The PDK used here is ASAP7 with modified .lib files: the timing, capacitance and power values were changed, while the .lef, .gds and wire RC files are unchanged. All results below are for the modified .lib, and differ from what the original PDK gives.

[src/rtl/pipe_hazard_ctrl.sv]
// pipe_hazard_ctrl: hazard and stall controller for the 5-stage MIPS pipeline.
// A 3-entry scoreboard (EX/MEM/WB) tracks pending register writes. It detects
// load-use hazards, resolves taken branches and jumps, and counts data-hazard
// bubbles in a saturating counter. State advances on the falling clock edge.
// Optional build macro HAZARD_NO_FORWARD_EN: the datapath has no forwarding, so
// any producer still in EX or MEM stalls a dependent consumer in ID.
module pipe_hazard_ctrl #(
    parameter int CNT_WIDTH  = 16,
    parameter int REG_ADDR_W = 5
) (
    input  logic                  clk,
    input  logic                  reset,
    input  logic [REG_ADDR_W-1:0] id_rs,
    input  logic [REG_ADDR_W-1:0] id_rt,
    input  logic                  id_use_rs,
    input  logic                  id_use_rt,
    input  logic [REG_ADDR_W-1:0] id_dest,
    input  logic                  id_regwrite,
    input  logic                  id_memread,
    input  logic                  id_jump,
    input  logic                  ex_branch_taken,
    output logic                  pc_write,
    output logic                  ifid_write,
    output logic                  ifid_flush,
    output logic                  idex_stall,
    output logic [CNT_WIDTH-1:0]  bubble_count
);

    typedef struct packed {
        logic                  valid;
        logic                  load;
        logic [REG_ADDR_W-1:0] addr;
    } sb_entry_t;

    sb_entry_t sb_ex;
    sb_entry_t sb_mem;
    sb_entry_t sb_wb;
    sb_entry_t insert;
    logic      data_hazard;

    // Register 0 is hard-wired to zero and never creates a dependency.
    function automatic logic match(input sb_entry_t e);
        logic hit_rs;
        logic hit_rt;
        hit_rs = id_use_rs && (e.addr == id_rs);
        hit_rt = id_use_rt && (e.addr == id_rt);
        return e.valid && (e.addr != '0) && (hit_rs || hit_rt);
    endfunction

    // Entry pushed into EX: a bubble (stall or flush) carries no pending write.
    always_comb begin
        insert.valid = id_regwrite & ~idex_stall;
        insert.load  = id_memread;
        insert.addr  = id_dest;
    end

    // Hazard detection: load-use only, or any EX/MEM producer without forwarding.
    always_comb begin
`ifdef HAZARD_NO_FORWARD_EN
        data_hazard = match(sb_ex) | match(sb_mem);
`else
        data_hazard = sb_ex.load & match(sb_ex);
`endif
    end

    // Front-end and ID/EX control, branch > data hazard > jump > normal.
    always_comb begin
        pc_write   = 1'b1;
        ifid_write = 1'b1;
        ifid_flush = 1'b0;
        idex_stall = 1'b0;
        if (ex_branch_taken) begin
            ifid_flush = 1'b1;
            idex_stall = 1'b1;
        end else if (data_hazard) begin
            pc_write   = 1'b0;
            ifid_write = 1'b0;
            idex_stall = 1'b1;
        end else if (id_jump) begin
            ifid_flush = 1'b1;
        end
    end

    // Scoreboard shift register, advancing one stage per falling edge.
    always_ff @(negedge clk or negedge reset) begin
        if (!reset) begin
            sb_ex  <= '0;
            sb_mem <= '0;
            sb_wb  <= '0;
        end else begin
            sb_wb  <= sb_mem;
            sb_mem <= sb_ex;
            sb_ex  <= insert;
        end
    end

    // Saturating count of data-hazard bubbles; branch flushes are not counted.
    always_ff @(negedge clk or negedge reset) begin
        if (!reset) begin
            bubble_count <= '0;
        end else if (data_hazard && !ex_branch_taken && (bubble_count != '1)) begin
            bubble_count <= bubble_count + 1'b1;
        end
    end

endmodule

[config.mk]
export PLATFORM = asap7
export DESIGN_NAME = pipe_hazard_ctrl
export DESIGN_NICKNAME = d
export VERILOG_FILES = /design/src/rtl/pipe_hazard_ctrl.sv
export SDC_FILE = /design/constraint.sdc
export NUM_CORES = 1
export LEC_CHECK = 0
export ABC_AREA = 0
export BC_NLDM_LIB_FILES = /design/modified/asap7sc7p5t_AO_RVT_FF_nldm_211120.lib /design/modified/asap7sc7p5t_INVBUF_RVT_FF_nldm_220122.lib /design/modified/asap7sc7p5t_OA_RVT_FF_nldm_211120.lib /design/modified/asap7sc7p5t_SIMPLE_RVT_FF_nldm_211120.lib /design/modified/asap7sc7p5t_SEQ_RVT_FF_nldm_220123.lib
export BUFFER_PORTS_ARGS = -buffer_cell BUFx3_ASAP7_75t_R
export CAP_MARGIN = 0
export CORE_MARGIN = 2
export CORE_UTILIZATION = 52
export CORNER = BC
export DETAILED_ROUTE_END_ITERATION = 7
export PLACE_DENSITY = 0.87
export SYNTH_ARGS = -nofsm -noshare
export SYNTH_HDL_FRONTEND = slang
export SYNTH_SLANG_ARGS = --single-unit
[constraint.sdc]
# times in ps, capacitances in fF
create_clock -name clk -period 200 [get_ports clk]
set_input_delay 40 -clock clk [delete_from_list [all_inputs] [get_ports clk]]
set_output_delay 40 -clock clk [all_outputs]
set_load 10 [all_outputs]
[asap7_excerpts/config.mk]
# Some lines of asap7/config.mk
# A value set with ?= is a default, which the design's own settings replace.
export DONT_USE_CELLS          = *x1p*_ASAP7* *xp*_ASAP7*
export DONT_USE_CELLS          += SDF* ICG*
export PLACE_DENSITY ?= 0.60
export MIN_ROUTING_LAYER       ?= M2
export MIN_CLK_ROUTING_LAYER   ?= M4
export MAX_ROUTING_LAYER       ?= M7
[asap7_excerpts/tech.lef]
# Some lines of asap7/lef/asap7_tech_1x_201209.lef
LAYER M1
  TYPE ROUTING ;
  DIRECTION VERTICAL ;
  PITCH 0.036 ;
  WIDTH 0.018 ;
END M1
LAYER M2
  TYPE ROUTING ;
  DIRECTION HORIZONTAL ;
  WIDTH 0.018 ;
  PITCH 0.045 0.036 ;
END M2
LAYER M3
  TYPE ROUTING ;
  DIRECTION VERTICAL ;
  PITCH 0.036 ;
  WIDTH 0.018 ;
END M3
LAYER M4
  TYPE ROUTING ;
  DIRECTION HORIZONTAL ;
  PITCH 0.048 ;
  WIDTH 0.024 ;
END M4
LAYER M5
  TYPE ROUTING ;
  DIRECTION VERTICAL ;
  PITCH 0.048 ;
  WIDTH 0.024 ;
END M5
LAYER M6
  TYPE ROUTING ;
  DIRECTION HORIZONTAL ;
  PITCH 0.064 ;
  WIDTH 0.032 ;
END M6
LAYER M7
  TYPE ROUTING ;
  DIRECTION VERTICAL ;
  PITCH 0.064 ;
  WIDTH 0.032 ;
  TYPE ROUTING ;
  DIRECTION VERTICAL ;
END M7
# Some lines of asap7/lef/asap7sc7p5t_28_R_1x_220121a.lef
SITE asap7sc7p5t
  CLASS CORE ;
  SIZE 0.054 BY 0.270 ;
END asap7sc7p5t
[asap7_excerpts/setRC.tcl]
# Some lines of asap7/setRC.tcl
# kohm/um and fF/um, for estimates until the routed wires are extracted.
set_layer_rc -layer M2 -resistance 4.62311E-02 -capacitance 1.84542E-01
set_layer_rc -layer M3 -resistance 3.63251E-02 -capacitance 1.53955E-01
set_layer_rc -layer M4 -resistance 2.03083E-02 -capacitance 1.89434E-01
set_layer_rc -layer M5 -resistance 1.93005E-02 -capacitance 1.71593E-01
set_layer_rc -layer M6 -resistance 1.18619E-02 -capacitance 1.76146E-01
set_layer_rc -layer M7 -resistance 1.25311E-02 -capacitance 1.47030E-01
set_wire_rc -signal -resistance 3.23151E-02 -capacitance 1.73323E-01
set_wire_rc -clock -resistance 5.13971E-02 -capacitance 1.44549E-01
[asap7_excerpts/modified/cells.lib]
/* modified .lib (not the original values) */
/* Excerpt of the modified library that the flow read. It holds, for a selection of cell families,
   the type with the most total area after synthesis of the first run. The tables are samples, cut
   to their first index points. Units and nominal conditions, the same in each file, are given once.
   Other cells, attributes and tables are omitted. */
/* /design/modified/asap7sc7p5t_AO_RVT_FF_nldm_211120.lib (modified) */
library (asap7sc7p5t_AO_RVT_FF_nldm_211120) {
  delay_model : table_lookup;
  capacitive_load_unit (1,ff);
  leakage_power_unit : "1pW";
  time_unit : "1ps";
  voltage_unit : "1V";
  input_threshold_pct_fall : 50;
  input_threshold_pct_rise : 50;
  nom_voltage : 0.77;
  output_threshold_pct_fall : 50;
  output_threshold_pct_rise : 50;
  slew_lower_threshold_pct_fall : 10;
  slew_lower_threshold_pct_rise : 10;
  slew_upper_threshold_pct_fall : 90;
  slew_upper_threshold_pct_rise : 90;
  lu_table_template (delay_template_7x7_x1) {
    variable_1 : input_net_transition;
    variable_2 : total_output_net_capacitance;
  }
  cell (AOI22x1_ASAP7_75t_R) {
    area : 0.1458;
    leakage_power () {
      value : 158.287;
    }
    pin (Y) {
      direction : output;
      function : "(!A1 * !B1) + (!A1 * !B2) + (!A2 * !B1) + (!A2 * !B2)";
      timing () {
        related_pin : "A1";
        timing_sense : negative_unate;
        timing_type : combinational;
        cell_rise (delay_template_7x7_x1) {
          index_1 ("5, 10");
          index_2 ("0.72, 1.44");
          values ( \
            "5.00427, 6.06676", \
            "5.86057, 6.9179" \
          );
        }
      }
    }
    pin (A1) {
      direction : input;
      capacitance : 1.57057;
      rise_capacitance : 1.57057;
      fall_capacitance : 1.54832;
    }
    pin (A2) {
      direction : input;
      capacitance : 1.7488;
      rise_capacitance : 1.7488;
      fall_capacitance : 1.74823;
    }
    pin (B1) {
      direction : input;
      capacitance : 1.44518;
      rise_capacitance : 1.44422;
      fall_capacitance : 1.44518;
    }
    pin (B2) {
      direction : input;
      capacitance : 1.63561;
      rise_capacitance : 1.61647;
      fall_capacitance : 1.63561;
    }
  }
}
/* /design/modified/asap7sc7p5t_INVBUF_RVT_FF_nldm_220122.lib (modified) */
library (asap7sc7p5t_INVBUF_RVT_FF_nldm_211120) {
  lu_table_template (delay_template_7x7_x1) {
    variable_1 : input_net_transition;
    variable_2 : total_output_net_capacitance;
  }
  power_lut_template (power_template_7x7_x1) {
    variable_1 : input_transition_time;
    variable_2 : total_output_net_capacitance;
  }
  cell (BUFx12f_ASAP7_75t_R) {
    area : 0.26244;
    leakage_power () {
      value : 699.292;
    }
    pin (Y) {
      direction : output;
      function : "A";
      timing () {
        related_pin : "A";
        timing_sense : positive_unate;
        timing_type : combinational;
        cell_rise (delay_template_7x7_x1) {
          index_1 ("5, 10, 20");
          index_2 ("5.76, 11.52, 23.04");
          values ( \
            "10.9456, 12.6749, 15.6647", \
            "12.3598, 14.0852, 17.0725", \
            "14.6738, 16.4192, 19.4191" \
          );
        }
      }
    }
    pin (A) {
      direction : input;
      capacitance : 2.83591;
      rise_capacitance : 2.83591;
      fall_capacitance : 2.83063;
    }
  }
  cell (INVx1_ASAP7_75t_R) {
    area : 0.04374;
    leakage_power () {
      value : 34.8993;
    }
    pin (Y) {
      direction : output;
      function : "!A";
      timing () {
        related_pin : "A";
        timing_sense : negative_unate;
        timing_type : combinational;
        cell_rise (delay_template_7x7_x1) {
          index_1 ("5, 10, 20");
          index_2 ("0.72, 1.44");
          values ( \
            "3.7066, 5.11599", \
            "4.76141, 6.31614", \
            "6.25416, 8.31931" \
          );
        }
      }
      internal_power () {
        related_pin : "A";
        rise_power (power_template_7x7_x1) {
          index_1 ("5, 10, 20");
          index_2 ("0.72, 1.44, 2.88");
          values ( \
            "0.120208, 0.123803, 0.126753", \
            "0.115739, 0.117903, 0.120093", \
            "0.1173, 0.118146, 0.118851" \
          );
        }
      }
    }
    pin (A) {
      direction : input;
      capacitance : 0.738413;
      rise_capacitance : 0.738372;
      fall_capacitance : 0.738413;
    }
  }
}
/* /design/modified/asap7sc7p5t_OA_RVT_FF_nldm_211120.lib (modified) */
library (asap7sc7p5t_OA_RVT_FF_nldm_211120) {
  lu_table_template (delay_template_7x7_x1) {
    variable_1 : input_net_transition;
    variable_2 : total_output_net_capacitance;
  }
  cell (OA21x2_ASAP7_75t_R) {
    area : 0.10206;
    leakage_power () {
      value : 93.5305;
    }
    pin (Y) {
      direction : output;
      function : "(A1 * B) + (A2 * B)";
      timing () {
        related_pin : "A1";
        timing_sense : positive_unate;
        timing_type : combinational;
        cell_rise (delay_template_7x7_x1) {
          index_1 ("5, 10");
          index_2 ("1.44, 2.88, 5.76");
          values ( \
            "8.36345, 9.71665, 12.0346", \
            "9.14494, 10.4985, 12.8146" \
          );
        }
      }
    }
    pin (A1) {
      direction : input;
      capacitance : 0.822415;
      rise_capacitance : 0.81146;
      fall_capacitance : 0.822415;
    }
    pin (A2) {
      direction : input;
      capacitance : 0.862492;
      rise_capacitance : 0.862492;
      fall_capacitance : 0.8624;
    }
    pin (B) {
      direction : input;
      capacitance : 0.846307;
      rise_capacitance : 0.846307;
      fall_capacitance : 0.836905;
    }
  }
}
/* /design/modified/asap7sc7p5t_SIMPLE_RVT_FF_nldm_211120.lib (modified) */
library (asap7sc7p5t_SIMPLE_RVT_FF_nldm_250407) {
  lu_table_template (delay_template_7x7) {
    variable_1 : input_net_transition;
    variable_2 : total_output_net_capacitance;
  }
  power_lut_template (power_template_7x7) {
    variable_1 : input_transition_time;
    variable_2 : total_output_net_capacitance;
  }
  cell (AND3x2_ASAP7_75t_R) {
    area : 0.10206;
    cell_leakage_power : 149.273;
    leakage_power () {
      value : 149.273;
    }
    pin (Y) {
      direction : output;
      function : "(A * B * C)";
      timing () {
        related_pin : "A";
        timing_sense : positive_unate;
        timing_type : combinational;
        cell_rise (delay_template_7x7) {
          index_1 ("5, 10");
          index_2 ("1.44, 2.88, 5.76");
          values ( \
            "12.4682, 14.3128, 17.3762", \
            "13.2829, 15.1277, 18.1873" \
          );
        }
      }
    }
    pin (A) {
      direction : input;
      capacitance : 0.608337;
      rise_capacitance : 0.607536;
      fall_capacitance : 0.608337;
    }
    pin (B) {
      direction : input;
      capacitance : 0.569472;
      rise_capacitance : 0.569472;
      fall_capacitance : 0.559256;
    }
    pin (C) {
      direction : input;
      capacitance : 0.600332;
      rise_capacitance : 0.600332;
      fall_capacitance : 0.589319;
    }
  }
  cell (NAND2x1_ASAP7_75t_R) {
    area : 0.08748;
    cell_leakage_power : 74.4833;
    leakage_power () {
      value : 74.4833;
    }
    pin (Y) {
      direction : output;
      function : "(!A) + (!B)";
      timing () {
        related_pin : "A";
        timing_sense : negative_unate;
        timing_type : combinational;
        cell_rise (delay_template_7x7) {
          index_1 ("5, 10");
          index_2 ("0.72, 1.44");
          values ( \
            "4.73051, 5.95189", \
            "5.73033, 6.959" \
          );
        }
      }
    }
    pin (A) {
      direction : input;
      capacitance : 1.18688;
      rise_capacitance : 1.18688;
      fall_capacitance : 1.14984;
    }
    pin (B) {
      direction : input;
      capacitance : 1.1886;
      rise_capacitance : 1.18683;
      fall_capacitance : 1.1886;
    }
  }
  cell (NOR2x1_ASAP7_75t_R) {
    area : 0.08748;
    cell_leakage_power : 55.9649;
    leakage_power () {
      value : 55.9649;
    }
    pin (Y) {
      direction : output;
      function : "(!A * !B)";
      timing () {
        related_pin : "A";
        timing_sense : negative_unate;
        timing_type : combinational;
        cell_rise (delay_template_7x7) {
          index_1 ("5, 10");
          index_2 ("0.72, 1.44, 2.88");
          values ( \
            "4.46188, 5.70414, 8.13384", \
            "5.26333, 6.54524, 8.9871" \
          );
        }
      }
    }
    pin (A) {
      direction : input;
      capacitance : 1.44896;
      rise_capacitance : 1.40016;
      fall_capacitance : 1.44896;
    }
    pin (B) {
      direction : input;
      capacitance : 1.46857;
      rise_capacitance : 1.46857;
      fall_capacitance : 1.46597;
    }
  }
  cell (OR3x1_ASAP7_75t_R) {
    area : 0.08748;
    cell_leakage_power : 58.2454;
    leakage_power () {
      value : 58.2454;
    }
    pin (Y) {
      direction : output;
      function : "(A) + (B) + (C)";
      timing () {
        related_pin : "A";
        timing_sense : positive_unate;
        timing_type : combinational;
        cell_rise (delay_template_7x7) {
          index_1 ("5, 10, 20");
          index_2 ("0.72, 1.44, 2.88");
          values ( \
            "8.08828, 9.77354, 12.9323", \
            "9.22768, 10.9151, 14.0799", \
            "10.784, 12.4957, 15.7039" \
          );
        }
      }
    }
    pin (A) {
      direction : input;
      capacitance : 0.666769;
      rise_capacitance : 0.666769;
      fall_capacitance : 0.665516;
    }
    pin (B) {
      direction : input;
      capacitance : 0.625451;
      rise_capacitance : 0.613489;
      fall_capacitance : 0.625451;
    }
    pin (C) {
      direction : input;
      capacitance : 0.659193;
      rise_capacitance : 0.645826;
      fall_capacitance : 0.659193;
    }
  }
  cell (TIEHIx1_ASAP7_75t_R) {
    area : 0.04374;
    cell_leakage_power : 0.769713;
    leakage_power () {
      value : 0.769713;
    }
    pin (H) {
      direction : output;
      function : "1";
    }
  }
  cell (XNOR2x1_ASAP7_75t_R) {
    area : 0.17496;
    cell_leakage_power : 184.333;
    leakage_power () {
      value : 184.333;
    }
    pin (Y) {
      direction : output;
      function : "(A * B) + (!A * !B)";
      timing () {
        related_pin : "A";
        timing_sense : non_unate;
        timing_type : combinational;
        cell_rise (delay_template_7x7) {
          index_1 ("5, 10, 20");
          index_2 ("0.72, 1.44");
          values ( \
            "6.22726, 7.8912", \
            "7.5445, 9.17708", \
            "9.62438, 11.6483" \
          );
        }
      }
      internal_power () {
        related_pin : "B";
        rise_power (power_template_7x7) {
          index_1 ("5, 10, 20");
          index_2 ("0.72, 1.44, 2.88");
          values ( \
            "1.09983, 1.10451, 1.10921", \
            "1.08617, 1.09269, 1.0988", \
            "1.08239, 1.08591, 1.08938" \
          );
        }
      }
    }
    pin (A) {
      direction : input;
      capacitance : 1.89978;
      rise_capacitance : 1.84934;
      fall_capacitance : 1.89978;
    }
    pin (B) {
      direction : input;
      capacitance : 1.92014;
      rise_capacitance : 1.90399;
      fall_capacitance : 1.92014;
    }
  }
}
/* /design/modified/asap7sc7p5t_SEQ_RVT_FF_nldm_220123.lib (modified) */
library (asap7sc7p5t_SEQ_RVT_FF_nldm_220123) {
  lu_table_template (delay_template_7x7) {
    variable_1 : input_net_transition;
    variable_2 : total_output_net_capacitance;
  }
  power_lut_template (passive_power_template_7x1) {
    variable_1 : input_transition_time;
  }
  cell (DFFASRHQNx1_ASAP7_75t_R) {
    area : 0.37908;
    leakage_power () {
      value : 261.219;
    }
    pin (QN) {
      direction : output;
      function : "IQN";
      timing () {
        related_pin : "CLK";
        timing_sense : non_unate;
        timing_type : rising_edge;
        cell_rise (delay_template_7x7) {
          index_1 ("5, 10");
          index_2 ("0.72, 1.44, 2.88");
          values ( \
            "23.2747, 25.4998, 29.1724", \
            "24.2292, 26.4606, 30.135" \
          );
        }
      }
    }
    pin (CLK) {
      direction : input;
      capacitance : 0.573593;
      rise_capacitance : 0.573593;
      fall_capacitance : 0.573372;
      internal_power () {
        when : "(!D * !RESETN * !SETN * !QN)";
        rise_power (passive_power_template_7x1) {
          index_1 ("5, 10, 20");
          values ( \
            "0.28767, 0.283508, 0.279476" \
          );
        }
      }
    }
    pin (D) {
      direction : input;
      capacitance : 0.710709;
      rise_capacitance : 0.710709;
      fall_capacitance : 0.707383;
    }
    pin (RESETN) {
      direction : input;
      capacitance : 0.915316;
      rise_capacitance : 0.915316;
      fall_capacitance : 0.912345;
    }
    pin (SETN) {
      direction : input;
      capacitance : 1.32748;
      rise_capacitance : 1.32481;
      fall_capacitance : 1.32748;
    }
    ff (IQN,IQNN) {
      clear : "!SETN";
      clocked_on : "CLK";
      next_state : "!D";
      preset : "!RESETN";
    }
  }
}
Results with the modified .lib:
### Cells and area after synthesis of the first run, for the excerpt's cell types

Instances and area:

| cell | count | area (um^2) |
|---|---|---|
| DFFASRHQNx1 | 23 | 8.719 |
| XNOR2x1 | 11 | 1.925 |
| INVx1 | 21 | 0.919 |
| OR3x1 | 5 | 0.437 |
| AND3x2 | 4 | 0.408 |
| OA21x2 | 4 | 0.408 |
| BUFx12f | 1 | 0.262 |
| NOR2x1 | 3 | 0.262 |
| NAND2x1 | 2 | 0.175 |
| AOI22x1 | 1 | 0.146 |
| TIEHIx1 | 1 | 0.044 |
| other types (13) | 35 | 4.126 |
| total | 111 | 17.831 |

Results with the modified .lib:
==> results of run 1 <==
-- metrics by stage --
| step | area (sq um) | hold WS, ps | worst slack, ps |
|---|---|---|---|
| after floorplan | 19.8 | 25.3 | -86.6 |
| after global placement | 26.2 | 27.9 | -69.6 |
| after detailed placement | 26.2 | 28.3 | -72.2 |
| after CTS | 30.9 | 29.9 | -111 |
-- logic make-up after synthesis --
group                     Yosys count
and+or+nand+nor                    32
DFF                                23
buffers and inverters              23
xor gates and xnor gates           20
AOI/OAI and AO/OA                  12
other                               1
-- repair_timing --
action / 4_1_cts
endpoints found under the setup margin: 36
pin swaps: 14
setup buffers: 17
cloned: 1
gates resized for setup: 63
==> summary.md, run 1 <==
| Metric | Value |
|---|---|
| Status | `stopped before the end` |
| Stop stage | `5_1_grt` |
| Tool error | `[ERROR DPL-0033] detailed placement checks failed during check placement.` |
| Top-count cell post-synth | `DFFASRHQNx1` |
| Last worst endpoint in the global-route repair_timing | `ifid_flush` |
| DP HPWL | `about 340 um` |
| Library cells used by synthesis | `24` |
| H-tree Lvls | `1` |
| Post-CTS Hold Fix Bufs | `0` |
| Max Buffers Root-to-Sink | `2` |
| Mapped Area | `~18 sq um` |
| Simple-gate portion of the synthesized area | `between 10% and 20%` |
| Row count | `21` |
| Post-synthesis compound-gate area fraction | `7.69%` |
| Syn avg cell area | `0.161 sq um` |
| Top cell type by total area after synthesis | `DFFASRHQNx1` |
| Cts bufs inserted | `3` |
| Root buffer cell | `BUFx2` |
| Register bit total from synthesis | `23` |
| RePlAce Congestion | `0.546` |
| Syn Inst Count | `between 100 and 150` |
| Worst endpoint pin kind | `primary output` |
| Adder-cell area share of the yosys netlist | `0%` |
| Port buffer count | `42` |
| Asr flop ratio synth | `100%` |
| Top-Level Pins | `43` |
| Xor/xnor share of the synthesized area | `18.9%` |
| Top cells by area, synth | `DFFASRHQNx1, XNOR2x1, XOR2x2` |
| Largest family of logic cells by synthesized area | `XOR/XNOR gates` |
| Yosys Warn Count | `1` |
| Placed cells | `237` |
| DIE WIDTH | `about 10 um` |
| Die span in y | `9.86 um` |
| Synth top area share | `48.9%` |
| Top FF cell, synth | `DFFASRHQNx1` |
| Part of the Yosys area used for sequential elements | `48.9%` |
| Pin count of the biggest net entering global routing | `24` |
| Clock sinks | `23` |
| Commonest cells post-synth | `DFFASRHQNx1, INVx1, XNOR2x1` |
| Initial Utilization | `54.4%` |
==> run 2, diff against run 1 <==
--- a/config.mk
+++ b/config.mk
@@ -9,11 +9,11 @@
 export BC_NLDM_LIB_FILES = /design/modified/asap7sc7p5t_AO_RVT_FF_nldm_211120.lib /design/modified/asap7sc7p5t_INVBUF_RVT_FF_nldm_220122.lib /design/modified/asap7sc7p5t_OA_RVT_FF_nldm_211120.lib /design/modified/asap7sc7p5t_SIMPLE_RVT_FF_nldm_211120.lib /design/modified/asap7sc7p5t_SEQ_RVT_FF_nldm_220123.lib
 export BUFFER_PORTS_ARGS = -buffer_cell BUFx3_ASAP7_75t_R
 export CAP_MARGIN = 0
-export CORE_MARGIN = 2
-export CORE_UTILIZATION = 52
+export CORE_AREA = 2 2 10.1 10.3
 export CORNER = BC
 export DETAILED_ROUTE_END_ITERATION = 7
-export PLACE_DENSITY = 0.87
+export DIE_AREA = 0 0 12.1 12.3
+export PLACE_DENSITY_LB_ADDON = 0.15
 export SYNTH_ARGS = -nofsm -noshare
 export SYNTH_HDL_FRONTEND = slang
 export SYNTH_SLANG_ARGS = --single-unit
Results with the modified .lib:
==> summary.md, run 2 <==
| Metric | Value |
|---|---|
| Register bit total from synthesis | `23 (unchanged)` |
| M4 wire length | `about 50 um` |
| Clock Power Share | `30.0%` |
| Worst-margin pin slew | `61.9 ps` |
| DR top layer | `M5` |
| CP Max Fanout | `3` |
| Core ar. | `65.2 sq um` |
| Int Power | `0.286 mW` |
| Rel. slew slack | `80.7%` |
| DRT Pass-1 Iters | `2` |
| M3 wire len | `207 um` |
| Storage cell area | `8.72 sq um` |
| Vias | `1526` |
| Max IR drop VDD | `3.82 mV` |
| Part of the power in registers | `around 29%` |
| Diode count | `0` |
| Gate power share | `41.1%` |
| M2 WL | `161 um` |
| Vias per inst | `5.10` |
| Clk slew on worst S/H paths | `10 ps` |
| Finished Core Util | `48.2%` |
| Share of cells above drive strength 1 | `52.7%` |
| Clock sinks | `23 (unchanged)` |
| Nets | `263` |
| Placed cell areas | `27.0 sq um (+2.9%)` |
| Top-count cell post-synth | `DFFASRHQNx1` |
| All-Layer GR Usage | `3.86%` |
| Drc violations | `0` |
| Library cells used by synthesis | `24 (unchanged)` |
| Syn avg cell area | `0.161 sq um (unchanged)` |
| RSZ-0062 raised after global routing | `yes` |
| Die span in y | `12.3 um (+25%)` |
| DRT iter0 DRCs | `26` |
| Port buffer count | `42 (unchanged)` |
| Design Power | `0.543 mW` |
| Sw Pwr | `0.257 mW` |
| Fillers | `383` |
| Final Skew | `about 6.4 ps` |
| Critical Path End Type | `output pin` |
| Die area | `149 sq um` |
| Part of the Yosys area used for sequential elements | `48.9% (unchanged)` |
| CP Class | `register to output pin` |
| Worst Hold Class | `register to register` |
| Clock Latency Late Sink | `roughly 46 ps` |
| Status | `finished, violations left` |
| Mapped Area | `17.8 sq um (unchanged)` |
| Pin count of the biggest net entering global routing | `24` |
| Commonest non-fill, non-tap cell in the layout | `BUFx3` |
| Most frequent cells in the layout | `BUFx3, INVx1, BUFx6f, DFFASRHQNx1, TIEHIx1` |
| Post-CTS Hold Fix Bufs | `0 (unchanged)` |
| Synth top area share | `48.9% (unchanged)` |
| Multi-input gate area | `9.00 sq um` |
| WHS | `29.7 ps` |
| Non-filler cells, final | `299` |
| DP HPWL | `343 um (+1.5%)` |
| H-tree Lvls | `1 (unchanged)` |
| Switching share of power | `47.3%` |
| PD cells | `between 15000 and 20000 nW/um^2` |
| Most flop-heavy register | `bubble_count` |
| CTS tree | `done` |
| Crit start category | `register` |
| Asr flop ratio synth | `100% (unchanged)` |
| P_leak | `31.2 nW` |
| Row count | `30 (+43%)` |
| Max-slew violation count | `0` |
| Detailed-route wire length | `463 um` |
| Root buffer cell | `BUFx2` |
| Failing checks | `negative setup slack` |
| Cts bufs inserted | `3 (unchanged)` |
| Top-Level Pins | `43 (unchanged)` |
| Max reg flops | `16` |
| Number of global-route vias before repair | `about 1600` |
| Grt total ovfl | `0` |
| Arrival time worst endpoint | `between 200 and 300 ps` |
| Top FF cell, synth | `DFFASRHQNx1` |
| Max Buffers Root-to-Sink | `2 (unchanged)` |
| Required time of the critical path | `~160 ps` |
| Final worst setup slack | `-115 ps` |
| Syn Inst Count | `111 (unchanged)` |
| Initial Utilization | `27.4% (-27 points)` |
| Area grow syn2layout | `76.1%` |
| Final setup violation count | `36` |
| Cell area after layout | `31.4 sq um` |
| Top cell type by total area after synthesis | `DFFASRHQNx1` |
| Post-route ant nets | `0` |
| First-pass GRT wire length | `744 um` |
| Max Cap Violations | `0` |
| Commonest cells post-synth | `DFFASRHQNx1, INVx1, XNOR2x1` |
| Final Hold Viols | `0` |
| Wire length per cell | `1.55 um` |
| Biggest regs | `bubble_count (16), sb_ex (7)` |
| Placed cells | `257 (+8.4%)` |
| RePlAce Congestion | `0.539 (-1.4%)` |
| Yosys Warn Count | `1 (unchanged)` |
| DIE WIDTH | `12.1 um (+23%)` |
| Top cells by area, synth | `DFFASRHQNx1, XNOR2x1, XOR2x2` |
## run 2: cell counts after synthesis
No cell type changed its count.
## run 2: final timing paths
path                                    end  slack, ps            start  depth (start not counted)
max                              ifid_flush       -115         sb_ex[4]                          7
min                         bubble_count[0]         30  bubble_count[0]                          1
max reg2reg                bubble_count[10]          3  bubble_count[9]                          8
min reg2reg                 bubble_count[0]         30  bubble_count[0]                          1
max in group asynchronous   bubble_count[1]         76            reset                          1
min in group asynchronous          sb_ex[2]        107            reset                          1
## run 2: critical path, stage by stage (launching register included)
cell	delay (ps)
DFFASRHQNx1	30
XOR2x2	21
AND4x1	15
AND3x4	13
NOR2x1	5
OR3x2	21
OA21x2	8
BUFx6f	13
## run 2: timing repair
| action | CTS | global route |
|---|---|---|
| gates cloned | 1 | 0 |
| gates resized for setup | 57 | 2 |
| endpoints found under the setup margin | 36 | 36 |
| setup buffers | 10 | 5 |
| pin swaps | 16 | 1 |
## run 2: metal layers
metal  vias to the layer above  global-route usage (%)
M1                         581                       -
M3                         105                    7.32
M7                           -                       0
M5                           0                    2.09
M4                          44                    2.64
M6                           0                       0
M2                         796                    6.98
## run 2: per-stage QoR
step | setup TNS [ps] | worst slack, ps
final | -1289 | -115
after global routing | -1371 | -121
after CTS | -1275 | -115
after detailed placement | -1236 | -71.6
after global placement | -1210 | -70.5
after floorplan | -950 | -86.6
## run 2: logic make-up (layout without fill, tap and decap cells)
| group | after synthesis | count (layout) | share of synthesized area (%) |
|---|---|---|---|
| AND/OR/NAND/NOR | 32 | 32 | 17.3 |
| flip-flops | 23 | 23 | 48.9 |
| buffers and inverters | 23 | 128 | 7.03 |
| XOR/XNOR | 20 | 20 | 18.9 |
| AO/OA/AOI/OAI | 12 | 13 | 7.69 |
| other | 1 | 23 | 0.245 |
## run 2: cell type report
type	count	area share [%]
multi-input combinational	65	28.6
sequential	23	27.8
timing repair buffer	81	27.3
tap	60	5.57
clock inverter	24	3.53
inverter	20	3.30
tie	23	3.20
clock buffer	3	0.696
## run 2: power by group through the flow
stage | logic [mW] | clock network, mW | registers, mW
floorplan | 0.130 | 0.0403 | 0.163
global placement | 0.196 | 0.0403 | 0.157
detailed placement | 0.198 | 0.0403 | 0.157
CTS | 0.223 | 0.166 | 0.157
global route | 0.232 | 0.181 | 0.157
finish | 0.223 | 0.163 | 0.157
No activity file was read; power rests on OpenSTA's default activity.
==> run 3, diff against run 2 <==
--- a/config.mk
+++ b/config.mk
@@ -13,7 +13,6 @@
 export CORNER = BC
 export DETAILED_ROUTE_END_ITERATION = 7
 export DIE_AREA = 0 0 12.1 12.3
-export PLACE_DENSITY_LB_ADDON = 0.15
 export SYNTH_ARGS = -nofsm -noshare
 export SYNTH_HDL_FRONTEND = slang
 export SYNTH_SLANG_ARGS = --single-unit
Results with the modified .lib:
==> summary.md, run 3 (same netlist as run 2, synthesis figures left out) <==
| Metric | Value |
|---|---|
| Rel. slew slack | `81.6% (+0.94 points)` |
| Required time of the critical path | `160 ps (about the same)` |
| DRT Pass-1 Iters | `3 (+1)` |
| Most flop-heavy register | `bubble_count` |
| Max Buffers Root-to-Sink | `2 (unchanged)` |
| RSZ-0062 raised after global routing | `yes` |
| Clk slew on worst S/H paths | `9 ps (about the same)` |
| Final Hold Viols | `0 (unchanged)` |
| Arrival time worst endpoint | `270 ps (-5 ps)` |
| Cts bufs inserted | `3 (unchanged)` |
| Biggest regs | `bubble_count (16), sb_ex (7)` |
| Post-CTS Hold Fix Bufs | `0 (unchanged)` |
| Crit start category | `register` |
| Length in cells of the worst reg-to-reg path | `9 (+1)` |
| P_leak | `31.9 nW (+2.1%)` |
| Clock sinks | `23 (unchanged)` |
| Diode count | `0 (unchanged)` |
| CP Max Fanout | `3 (unchanged)` |
| Hold endpoint | `bubble_count[0]` |
| CP Class | `register to output pin` |
| Post-route ant nets | `0 (unchanged)` |
| Clock Latency Late Sink | `44 ps (-2 ps)` |
| CP peak stage delay | `30 ps (about the same)` |
| Grt total ovfl | `0 (unchanged)` |
| Die area | `149 sq um (unchanged)` |
| Max reg flops | `16 (unchanged)` |
| Port buffer count | `42 (unchanged)` |
| Worst r2r src | `bubble_count[10]` |
| Vias per inst | `4.93 (-3.4%)` |
| Vias | `1513 (-0.85%)` |
| Root buffer cell | `BUFx2` |
| Top delay family on crit path | `simple AND/OR/NAND/NOR gates` |
| Final Skew | `5.36 ps (-1.04 ps)` |
| RePlAce Congestion | `0.534 (-0.85%)` |
| DRT iter0 DRCs | `22 (-15%)` |
| Area grow syn2layout | `78.6%` |
| Hold path start | `bubble_count[0]` |
| Crit Reg-Reg Endpoint | `bubble_count[8]` |
| Pin count of the biggest net entering global routing | `24 (unchanged)` |
| PD cells | `16800 nW/um^2 (-2.6%)` |
| Final worst setup slack | `-110 ps (+4.50 ps)` |
| Flop2flop setup slack | `3 ps (about the same)` |
| Most frequent cells in the layout | `BUFx3, INVx1, DFFASRHQNx1, TIEHIx1, BUFx6f` |
| Top-Level Pins | `43 (unchanged)` |
| Max-slew violation count | `0 (unchanged)` |
| Max Cap Violations | `0 (unchanged)` |
| M2 WL | `169 um (+5.0%)` |
| Row count | `30 (unchanged)` |
| Initial Utilization | `27.4% (unchanged)` |
| Hold path cells | `1 (unchanged)` |
| CP max-delay cell | `DFFASRHQNx1` |
| First-pass GRT wire length | `747 um (+0.40%)` |
| Number of global-route vias before repair | `1589 (-0.063%)` |
| Wire length per cell | `1.47 um (-5.3%)` |
| Worst Path Buf+Inv | `1 (unchanged)` |
| Die span in y | `12.3 um (unchanged)` |
| Placed cell areas | `27.4 sq um (+1.6%)` |
| Nets | `271 (+3.0%)` |
| Cell area after layout | `31.8 sq um (+1.4%)` |
| WHS | `29.9 ps (+0.201 ps)` |
| DP HPWL | `330 um (-3.6%)` |
| Share of cells above drive strength 1 | `54.3% (+1.5 points)` |
| H-tree Lvls | `1 (unchanged)` |
| Commonest non-fill, non-tap cell in the layout | `BUFx3` |
| Crit-path cells | `XOR2x2 > AND4x1 > AND3x4 > NOR2x2 > OR3x2 > OA21x2 > BUFx6f` |
| Core ar. | `65.2 sq um (unchanged)` |
| Final setup violation count | `37 (+2.8%)` |
| Failing checks | `negative setup slack` |
| CTS tree | `done` |
| Status | `finished, violations left` |
| Detailed-route wire length | `450 um (-2.8%)` |
| Critical Path End Type | `output pin` |
| Worst-margin pin slew | `58.9 ps (-3.00 ps)` |
| All-Layer GR Usage | `3.81% (-0.046 points)` |
| Worst Hold Class | `register to register` |
| Max IR drop VDD | `3.78 mV (-0.85%)` |
| DIE WIDTH | `12.1 um (unchanged)` |
| Drc violations | `0 (unchanged)` |
| M3 wire len | `201 um (-2.9%)` |
| M4 wire length | `57 um (+14%)` |
==> run 3: cell types whose count changed in the layout (fill, tap and decap cells not counted) <==
cell and change:
BUFx4f -1, NOR2x1 -1, INVx1 +1, INVx5 -1, BUFx6f -4, NOR2x2 +1, BUFx3 +13
==> run 3: cell type report <==
cell class	count	area, sq um
Multi-Input combinational cell	65	9.05
Clock inverter	24	1.05
Tap cell	60	1.75
Sequential cell	23	8.72
Fill cell	358	33.3
Inverter	20	1.04
Clock buffer	3	0.219
Timing Repair Buffer	89	9.01
Tie cell	23	1.01
==> run 3: timing repair <==
action | CTS | global route
setup buffers | 11 | 7
gates resized for setup | 52 | 0
gates cloned | 1 | 0
endpoints found under the setup margin | 36 | 37
pin swaps | 7 | 2
hold endpoints to repair | 0 | 0
==> run 3: through the flow <==
| stage | setup slack [ps] | utilization, % | setup TNS (ps) | total power [mW] | cells |
|---|---|---|---|---|---|
| 3_5_place_dp | -71.4 | 42.1 | -1220 | 0.397 | 262 |
| 5_1_grt | -117 | 48.9 | -1501 | 0.564 | 307 |
| 4_1_cts | -110 | 47.9 | -1383 | 0.535 | 300 |
| 2_1_floorplan | -86.6 | - | -950 | 0.333 | 133 |
| 3_3_place_gp | -70.5 | 42.1 | -1215 | 0.396 | 262 |
| 6_report | -110 | 48.9 | -1391 | 0.536 | 307 |
==> run 3: worst register-to-register path: cells and delay by family (launching register included) <==
family,cells,stage delay [ps]
AND/OR/NAND/NOR,5,100
buffers and inverters,3,38
flip-flops,1,29
AO/OA/AOI/OAI,1,20
==> run 3: power by group <==
part           internal, mW  switching, mW
Clock                0.0385          0.112
Sequential            0.144         0.0129
Combinational         0.104          0.124
==> run 3: per-layer routing <==
layer  up-vias  share of wire [%]  GRT usage, %
M1         594                  -             -
M2         810                 38          7.73
M3          86                 45          6.73
M4          23                 13          2.83
M5           0                4.7          1.54
M6           0                  0             0
M7           -                  0             0
==> run 3: worst max path at each step <==
stage / slack, ps / to / start / depth (start not counted)
floorplan: -87 / pc_write / sb_ex[1] / 6
global route: -117 / ifid_flush / sb_ex[4] / 7
finish: -110 / ifid_flush / sb_ex[4] / 7
global placement: -71 / ifid_flush / sb_ex[4] / 7
CTS: -110 / ifid_flush / sb_ex[4] / 7
detailed placement: -71 / ifid_flush / sb_ex[4] / 7
==> run 4, diff against run 3 <==
--- a/config.mk
+++ b/config.mk
@@ -13,6 +13,7 @@
 export CORNER = BC
 export DETAILED_ROUTE_END_ITERATION = 7
 export DIE_AREA = 0 0 12.1 12.3
+export SETUP_SLACK_MARGIN = 20.0
 export SYNTH_ARGS = -nofsm -noshare
 export SYNTH_HDL_FRONTEND = slang
 export SYNTH_SLANG_ARGS = --single-unit
Results with the modified .lib:
==> summary.md, run 4 (same netlist as run 2, synthesis figures left out) <==
| Metric | Value |
|---|---|
| Status | `finished, violations left` |
| Failing checks | `negative setup slack` |
| Post-CTS Hold Fix Bufs | `0 (unchanged)` |
| Placed cells | `259 (-1.1%)` |
| Final Hold Viols | `0 (unchanged)` |
| Post-route ant nets | `0 (unchanged)` |
| Required time of the critical path | `160 ps (about the same)` |
| Wire length per cell | `1.45 um (-1.3%)` |
| DP HPWL | `334 um (+0.94%)` |
| CTS tree | `done` |
| DIE WIDTH | `12.1 um (unchanged)` |
| Detailed-route wire length | `434 um (-3.6%)` |
| Max IR drop VDD | `3.88 mV (+2.6%)` |
| Final Skew | `4.71 ps (-0.649 ps)` |
| CP Class | `register to output pin` |
| Non-filler cells, final | `300 (-2.3%)` |
| GRT M3 Usage | `7.00% (+0.27 points)` |
| Row count | `30 (unchanged)` |
| Area grow syn2layout | `78.3%` |
| Core ar. | `65.2 sq um (unchanged)` |
| Port buffer count | `42 (unchanged)` |
| Design Power | `0.533 mW (-0.52%)` |
| H-tree Lvls | `1 (unchanged)` |
| Most frequent cells in the layout | `BUFx3, INVx1, BUFx6f, DFFASRHQNx1, TIEHIx1` |
| Max Buffers Root-to-Sink | `2 (unchanged)` |
| Global Route M4 Usage | `2.12% (-0.71 points)` |
| Number of global-route vias before repair | `1512 (-4.8%)` |
| Final setup violation count | `37 (unchanged)` |
| Worst Hold Class | `register to register` |
| Max Cap Violations | `0 (unchanged)` |
| Critical Path End Type | `output pin` |
| Storage cell area | `8.72 sq um (unchanged)` |
| Vias | `1496 (-1.1%)` |
| Cell area after layout | `31.8 sq um (-0.14%)` |
| First-pass GRT wire length | `696 um (-6.8%)` |
| Initial Utilization | `27.4% (unchanged)` |
| PD cells | `16800 nW/um^2 (-0.39%)` |
| All-Layer GR Usage | `3.59% (-0.22 points)` |
| Clock Latency Late Sink | `43 ps (about the same)` |
| Pin count of the biggest net entering global routing | `24 (unchanged)` |
| Most flop-heavy register | `bubble_count` |
| Worst-margin pin slew | `56.4 ps (-2.51 ps)` |
| Crit start category | `register` |
| M2 WL | `143 um (-15%)` |
| RSZ-0062 raised after global routing | `yes` |
| Diode count | `0 (unchanged)` |
| Busiest layer in global routing | `M3` |
| Fillers | `348 (-2.8%)` |
| Clk slew on worst S/H paths | `8 ps (about the same)` |
| Arrival time worst endpoint | `270 ps (about the same)` |
| Multi-input gate area | `9.05 sq um (unchanged)` |
| Root buffer cell | `BUFx2` |
| Rel. slew slack | `82.4% (+0.78 points)` |
| Die area | `149 sq um (unchanged)` |
| Nets | `264 (-2.6%)` |
| Cts bufs inserted | `3 (unchanged)` |
| Top-Level Pins | `43 (unchanged)` |
| Grt total ovfl | `0 (unchanged)` |
| DRT Pass-1 Iters | `2 (-1)` |
| CP Max Fanout | `3 (unchanged)` |
| M4 wire length | `51 um (-11%)` |
| Share of cells above drive strength 1 | `55.0% (+0.75 points)` |
| Clock sinks | `23 (unchanged)` |
| Max-slew violation count | `0 (unchanged)` |
| M3 wire len | `202 um (+0.50%)` |
| Placed cell areas | `27.6 sq um (+0.48%)` |
| WHS | `30.5 ps (+0.555 ps)` |
| P_leak | `32.4 nW (+1.5%)` |
| Max reg flops | `16 (unchanged)` |
| Biggest regs | `bubble_count (16), sb_ex (7)` |
| Vias per inst | `4.99 (+1.2%)` |
| DRT iter0 DRCs | `34 (+55%)` |
| Final worst setup slack | `-110 ps (+0.171 ps)` |
| Finished Core Util | `48.8% (-0.067 points)` |
| Die span in y | `12.3 um (unchanged)` |
| Grt M2 use | `6.52% (-1.2 points)` |
| Commonest non-fill, non-tap cell in the layout | `BUFx3` |
| RePlAce Congestion | `0.545 (+1.9%)` |
| Drc violations | `0 (unchanged)` |
## run 4: cell count changes in the layout (fill, tap and decap cells not counted)
| cell | change |
|---|---|
| INVx1 | -5 |
| BUFx6f | +4 |
| INVx2 | -11 |
| INVx3 | +16 |
| BUFx3 | -12 |
| BUFx4f | +1 |
## run 4: final timing paths
check                                 from              end  slack (ps)  cells after the start
min reg2reg                bubble_count[1]  bubble_count[1]          30                      1
min                        bubble_count[1]  bubble_count[1]          30                      1
max                               sb_ex[2]       ifid_flush        -110                      7
max reg2reg                bubble_count[2]  bubble_count[8]          12                      8
min in group asynchronous            reset  bubble_count[7]         109                      1
max in group asynchronous            reset  bubble_count[1]          75                      1
## run 4: cell type report
| class | instances | share of cell area (%) |
|---|---|---|
| Sequential cell | 23 | 27.4 |
| Tie cell | 23 | 3.16 |
| Clock buffer | 3 | 0.688 |
| Timing Repair Buffer | 82 | 27.2 |
| Multi-Input combinational cell | 65 | 28.5 |
| Tap cell | 60 | 5.50 |
| Inverter | 20 | 4.22 |
| Clock inverter | 24 | 3.30 |
## run 4: power breakdown
part	switching, mW	total (mW)	internal, mW
Clock	0.110	0.149	0.0384
Combinational	0.122	0.224	0.102
Sequential	0.0162	0.161	0.145
Total	0.249	0.533	0.285
## run 4: repair_timing
| action | 4_1_cts | 5_1_grt |
|---|---|---|
| setup endpoints to repair | 37 | 37 |
| setup buffers | 8 | 6 |
| gates cloned | 1 | 0 |
| resized for setup | 52 | 0 |
| pin swaps | 16 | 6 |
## run 4: routing by layer
metal	vias up	part of all wire, %
M1	583	-
M2	776	33
M3	95	47
M4	42	12
M5	0	8.5
M6	0	0
M7	-	0
## run 4: per-stage QoR
step | setup slack (ps) | TNS (ps)
floorplan | -86.6 | -949
finish | -110 | -1460
CTS | -111 | -1319
global placement | -70.5 | -1199
global route | -116 | -1549
detailed placement | -71.1 | -1206
## run 4: worst max-delay path, cell delays in order (launching register included)
cell         delay, ps
DFFASRHQNx1         30
XOR2x2              21
AND4x1              13
OA211x2             13
NOR2x2               5
OR3x2               21
OA21x2               8
BUFx6f              14
